===== config.mk =====
export PLATFORM = asap7
export DESIGN_NAME = dmem_mmio
export DESIGN_NICKNAME = d
export VERILOG_FILES = /design/src/rtl/dmem_mmio.sv
export SDC_FILE = /design/constraint.sdc
export NUM_CORES = 2
export LEC_CHECK = 0
export ABC_AREA = 1
export BUFFER_PORTS_ARGS = -buffer_cell BUFx3_ASAP7_75t_R
export CORE_ASPECT_RATIO = 1.2
export CORE_UTILIZATION = 30
export CORNER = TC
export DETAILED_ROUTE_END_ITERATION = 8
export GPL_TIMING_DRIVEN = 0
export HOLD_SLACK_MARGIN = 8.0
export PLACE_DENSITY_LB_ADDON = 0.15
export RECOVER_POWER = 50
export SLEW_MARGIN = 20
export SYNTH_ARGS = -nofsm -noshare
export SYNTH_HDL_FRONTEND = slang
export SYNTH_SLANG_ARGS = --single-unit

===== constraint.sdc =====
# times in ps, capacitances in fF
create_clock -name clk -period 539 [get_ports clk]
set_input_delay 53.9 -clock clk [delete_from_list [all_inputs] [get_ports clk]]
set_output_delay 53.9 -clock clk [all_outputs]
set_load 0.5 [all_outputs]

===== src/rtl/dmem_mmio.sv =====
`default_nettype none
// ============================================================================
// Module   : dmem_mmio
// Desc     : Zero-latency data RAM with memory-mapped 8N1 UART transmitter and
//            optional timer/compare interrupt (define DMEM_MMIO_TIMER_EN).
// Revision : 1.0 - initial release
// ============================================================================
module dmem_mmio #(
    parameter int DEPTH_WORDS = 64,
    parameter int CLK_DIV     = 16
) (
    input  logic        clk,
    input  logic        rst,
    input  logic [31:0] addr,
    input  logic [31:0] wdata,
    input  logic        mem_write,
    output logic [31:0] read_data,
    output logic        uart_tx,
    output logic        irq
);
    localparam int AW = $clog2(DEPTH_WORDS);
    localparam int DW = $clog2(CLK_DIV);

    // Word addresses (byte address >> 2) of the peripheral registers
    localparam logic [29:0] c_UART_DATA = 30'h3FFF_C000;
    localparam logic [29:0] c_UART_STAT = 30'h3FFF_C001;
    localparam logic [29:0] c_TMR_COUNT = 30'h3FFF_C002;
    localparam logic [29:0] c_TMR_CMP   = 30'h3FFF_C003;

    typedef enum logic [1:0] {
        S_IDLE  = 2'd0,
        S_START = 2'd1,
        S_DATA  = 2'd2,
        S_STOP  = 2'd3
    } uart_state_t;

    logic [31:0]   r_mem [DEPTH_WORDS];
    logic [AW-1:0] w_ram_idx;
    logic          w_is_ram;
    logic          w_sel_udata;
    logic          w_sel_ustat;
    logic          w_unused;

    uart_state_t   r_state, w_state_next;
    logic [DW-1:0] r_div, w_div_next;
    logic [2:0]    r_bit, w_bit_next;
    logic [7:0]    r_byte, w_byte_next;
    logic          r_overrun, w_overrun_next;
    logic          w_busy;
    logic          w_div_end;
    logic          w_uart_wr;

    assign w_is_ram    = (addr[31:28] == 4'h0);
    assign w_ram_idx   = addr[AW+1:2];
    assign w_sel_udata = (addr[31:2] == c_UART_DATA);
    assign w_sel_ustat = (addr[31:2] == c_UART_STAT);
    assign w_unused    = ^{addr[1:0], wdata};

    // RAM is deliberately outside reset so contents survive a core reset
    always_ff @(posedge clk) begin
        if (mem_write && w_is_ram) begin
            r_mem[w_ram_idx] <= wdata;
        end
    end

    assign w_busy    = (r_state != S_IDLE);
    assign w_div_end = (r_div == DW'(CLK_DIV - 1));
    assign w_uart_wr = mem_write && w_sel_udata;

    always_comb begin
        w_state_next = r_state;
        w_div_next   = r_div;
        w_bit_next   = r_bit;
        w_byte_next  = r_byte;
        case (r_state)
            S_IDLE: begin
                if (w_uart_wr) begin
                    w_state_next = S_START;
                    w_div_next   = '0;
                    w_byte_next  = wdata[7:0];
                end
            end
            S_START: begin
                if (w_div_end) begin
                    w_state_next = S_DATA;
                    w_div_next   = '0;
                    w_bit_next   = 3'd0;
                end else begin
                    w_div_next = r_div + 1'b1;
                end
            end
            S_DATA: begin
                if (w_div_end) begin
                    w_div_next = '0;
                    if (r_bit == 3'd7) begin
                        w_state_next = S_STOP;
                    end else begin
                        w_bit_next = r_bit + 3'd1;
                    end
                end else begin
                    w_div_next = r_div + 1'b1;
                end
            end
            S_STOP: begin
                if (w_div_end) begin
                    w_state_next = S_IDLE;
                    w_div_next   = '0;
                end else begin
                    w_div_next = r_div + 1'b1;
                end
            end
            default: w_state_next = S_IDLE;
        endcase

        // A dropped byte must stay flagged even if STAT is cleared this cycle
        w_overrun_next = r_overrun;
        if (w_uart_wr && w_busy) begin
            w_overrun_next = 1'b1;
        end else if (mem_write && w_sel_ustat) begin
            w_overrun_next = 1'b0;
        end
    end

    always_ff @(posedge clk) begin
        if (!rst) begin
            r_state   <= S_IDLE;
            r_div     <= '0;
            r_bit     <= 3'd0;
            r_byte    <= 8'd0;
            r_overrun <= 1'b0;
        end else begin
            r_state   <= w_state_next;
            r_div     <= w_div_next;
            r_bit     <= w_bit_next;
            r_byte    <= w_byte_next;
            r_overrun <= w_overrun_next;
        end
    end

    always_comb begin
        case (r_state)
            S_START: uart_tx = 1'b0;
            S_DATA:  uart_tx = r_byte[r_bit];
            default: uart_tx = 1'b1;
        endcase
    end

`ifdef DMEM_MMIO_TIMER_EN
    logic [31:0] r_count;
    logic [31:0] r_cmp;
    logic        r_irq;
    logic        w_sel_tcount;
    logic        w_sel_tcmp;

    assign w_sel_tcount = (addr[31:2] == c_TMR_COUNT);
    assign w_sel_tcmp   = (addr[31:2] == c_TMR_CMP);

    always_ff @(posedge clk) begin
        if (!rst) begin
            r_count <= 32'd0;
            r_cmp   <= 32'hFFFF_FFFF;
            r_irq   <= 1'b0;
        end else begin
            r_count <= (mem_write && w_sel_tcount) ? wdata : r_count + 32'd1;
            if (mem_write && w_sel_tcmp) begin
                r_cmp <= wdata;
                r_irq <= 1'b0;
            end else if (r_count == r_cmp) begin
                r_irq <= 1'b1;
            end
        end
    end

    assign irq = r_irq;

    always_comb begin
        read_data = 32'd0;
        if (w_is_ram) begin
            read_data = r_mem[w_ram_idx];
        end else if (w_sel_ustat) begin
            read_data = {30'd0, r_overrun, w_busy};
        end else if (w_sel_tcount) begin
            read_data = r_count;
        end else if (w_sel_tcmp) begin
            read_data = r_cmp;
        end
    end
`else
    logic [29:0] w_unused_tmr;
    assign w_unused_tmr = c_TMR_COUNT ^ c_TMR_CMP;
    assign irq = 1'b0;

    always_comb begin
        read_data = 32'd0;
        if (w_is_ram) begin
            read_data = r_mem[w_ram_idx];
        end else if (w_sel_ustat) begin
            read_data = {30'd0, r_overrun, w_busy};
        end
    end
`endif

endmodule
`default_nettype wire


==> metrics.txt <==
run status=finished with violations; failing checks=negative setup slack; Routed WL=60.2 mm; Slew Viols, Final=0; area occupied by multi-input gates=714 um2; fin crit share=1.02; final setup vio count=7; FF+latch area=602 um2; share of the synthesized area in the top cell type=0.417; final core utilization=0.323; Max Root-Sink Buffers=4; M4 routed wirelength=5.50 mm; Synth Cell Area=1440 um2; WL M2=21.6 mm; max_cap viols=0; CTS Sinks=2066; Switch Pwr=0.00267 W; Reg clk slew, reported paths=21 ps; DR iter-0 viols=1992; Ys Warns=1; Via-to-Cell Ratio=8.72; Fin Setup TNS=-35.4 ps; DRC=0; Post-Syn Area per Cell=0.127 um2; Worst setup SP type=primary input; routability cong.=0.677; Rel. slew slack=0.411; Area growth syn-to-layout=7.36%; PortBufs=92; PD cells=6770 nW/um2; via count=110000; die area=5100 um2; unrepaired setup endpoints after global routing=no; Num CTS Buffers=119; Worst Path Arrival=493 ps; Die W=65.3 um; Tot Pwr=0.0105 W; CTS tree=built; sequential fraction of the synthesis area=0.417; clock group share of total power=0.427; vias in the first global route=91400; ant diodes=0; Seq cells post-synth=2066; Root Driver=BUFx16f; clock latency at the later pin of the worst-skew pair=134 ps; Top Layer Used=M7; crit path cell chain=BUFx2, BUFx2, BUFx2, BUFx2, OAI21x1, AOI21x1, NOR2x2, AOI21x1, BUFx3; Max Fclk=1830 MHz; syn nets=11400; Unique masters post-synth=39; top cells by area, synth=DFFHQNx1, NOR2x1, AO21x1; switching part of the total=0.255; I/O Pins=101; Fin. Hold Viols=0; Starting Density=0.301; global-route wire length before repair=77.1 mm; most used cell, CP=BUFx2; WS Path Type=in -> out; TritonRoute pass-1 iters=5; slowest stage delay, CP=77 ps; # fillers=22300; worst slew pin tran=189 ps; crit path time final=547 ps; internal power=0.00782 W; Final Net Count=11800; cells after synthesis=11400; Die H=78.0 um; critical path required time=485 ps; GRT Residual Overflow=0; endpoint type of the worst setup path=primary output; WL M3=30.1 mm; Yosys top cell by area=DFFHQNx1; Detail Placement HPWL=46.4 mm; VDD IR max=0.00401 V; sequential share of power=0.456; slowest CP cell=BUFx2; row cnt=281; leak pwr=1420 nW; htree depth=3; Comb power frac=0.116; Final Worst Setup Slack=-8.29 ps; worst-path maximum fanout=10; antenna viol nets, final=0; total track usage=0.136; Min-Delay Path Class=in -> reg; post-DR wirelength/cell=4.76 um; share of layout cells above drive strength 1=0.166; clk_skew=8.65 ps; core area=4800 um2; largest net degree at the start of global routing=25
[timing repair]
item,in CTS,in global routing
gates resized for setup,36,41
setup buffers,0,2
hold endpoints to repair,995,0
setup endpoints to repair,32,27
hold buffers,134,0
pin swaps,0,10
[through the flow]
step,cells,setup slack (ps),area (um2),hold WS [ps]
after global routing,12600,0.0260,1550,25.6
after global placement,12300,-77.9,1480,65.3
after floorplan,11400,208,1440,56.5
after detailed placement,12300,-63.5,1480,65.2
final,12600,-8.29,1550,31.3
after CTS,12600,-1.02,1560,8.95
[worst paths after layout]
check | cells after the start | slack, ps | endpoint | from
setup / recovery | 9 | -8 | read_data[7] | addr[5]
hold / removal | 4 | 31 | r_mem[55][0] | addr[4]
setup reg to reg | 8 | 271 | r_bit[0] | r_div[0]
hold reg to reg | 2 | 66 | r_mem[2][19] | r_mem[2][19]
[registers in the layout, summed over array words and instances, names as in the netlist]
register,count
r_overrun,1
r_state,2
r_mem,2048
r_byte,8
r_bit,3
r_div,4
[per-layer routing]
| layer | global-route usage | vias to the layer above |
|---|---|---|
| M7 | 0 | - |
| M6 | 0 | 12 |
| M5 | 0.0423 | 18 |
| M4 | 0.0393 | 763 |
| M3 | 0.292 | 7031 |
| M2 | 0.287 | 64700 |
| M1 | - | 37700 |
[power groups by stage]
stage	sequential (W)	clock, W	combinational (W)
floorplan	0.00494	0	0.000829
global placement	0.00494	0	0.00118
detailed placement	0.00494	0	0.00118
CTS	0.00480	0.00448	0.00121
global route	0.00479	0.00462	0.00125
finish	0.00479	0.00449	0.00122
[kinds of logic after synthesis]
family | after synthesis | share of synthesized area
buf+inv | 1876 | 0.0879
flops | 2066 | 0.417
compound gates | 4334 | 0.307
simple gates | 3076 | 0.188
other cells | 1 | 0.0000303
[layout make-up]
| type | count | area share |
|---|---|---|
| Multi-Input combinational cell | 7410 | 0.461 |
| Tie cell | 1 | 0.0000282 |
| Inverter | 838 | 0.0237 |
| Tap cell | 845 | 0.0159 |
| Timing Repair Buffer | 228 | 0.0116 |
| Buffer | 1037 | 0.0555 |
| Clock buffer | 184 | 0.0420 |
| Sequential cell | 2066 | 0.389 |
| Clock inverter | 34 | 0.00202 |
[cells in the mapped netlist, drive strengths merged]
| master | number |
|---|---|
| AND2 | 74 |
| AOI211 | 3 |
| OR2 | 1 |
| AOI21 | 878 |
| AOI22 | 147 |
| BUF | 1038 |
| AND4 | 5 |
| OA21 | 237 |
| OAI22 | 2 |
| AO21 | 2314 |
| INV | 838 |
| OR3 | 35 |
| AO221 | 2 |
| OA22 | 101 |
| NAND3 | 3 |
| NAND2 | 277 |
| DFFHQN | 2066 |
| AND3 | 33 |
| OR4 | 10 |
| AND5 | 3 |
| TIELO | 1 |
| OAI21 | 650 |
| NOR3 | 4 |
| NOR2 | 2631 |
[placed cells by master, fill, tap and decap left out, types with 9 or more instances in the layout]
master	n
NOR2x1	2619
OA22x2	101
BUFx2	930
BUFx4	14
BUFx5	13
OA21x2	237
AND2x2	72
NOR2x2	12
BUFx3	246
INVx1	834
AND3x1	30
AOI22x1	147
OR4x1	10
BUFx4f	42
AOI21x1	878
AO21x1	2276
NAND2x1	270
BUFx10	16
BUFx24	128
BUFx6f	31
BUFx16f	9
INVx3	24
BUFx12f	20
OAI21x1	650
OR3x1	35
DFFHQNx1	2066
AO21x2	38
[worst max-delay path: cells and delay by family]
kind / cells / cell delay, ps
buf+inv: 5 / 260
compound gates: 3 / 102
simple gates: 1 / 36
No activity file was read; power rests on OpenSTA's default activity.
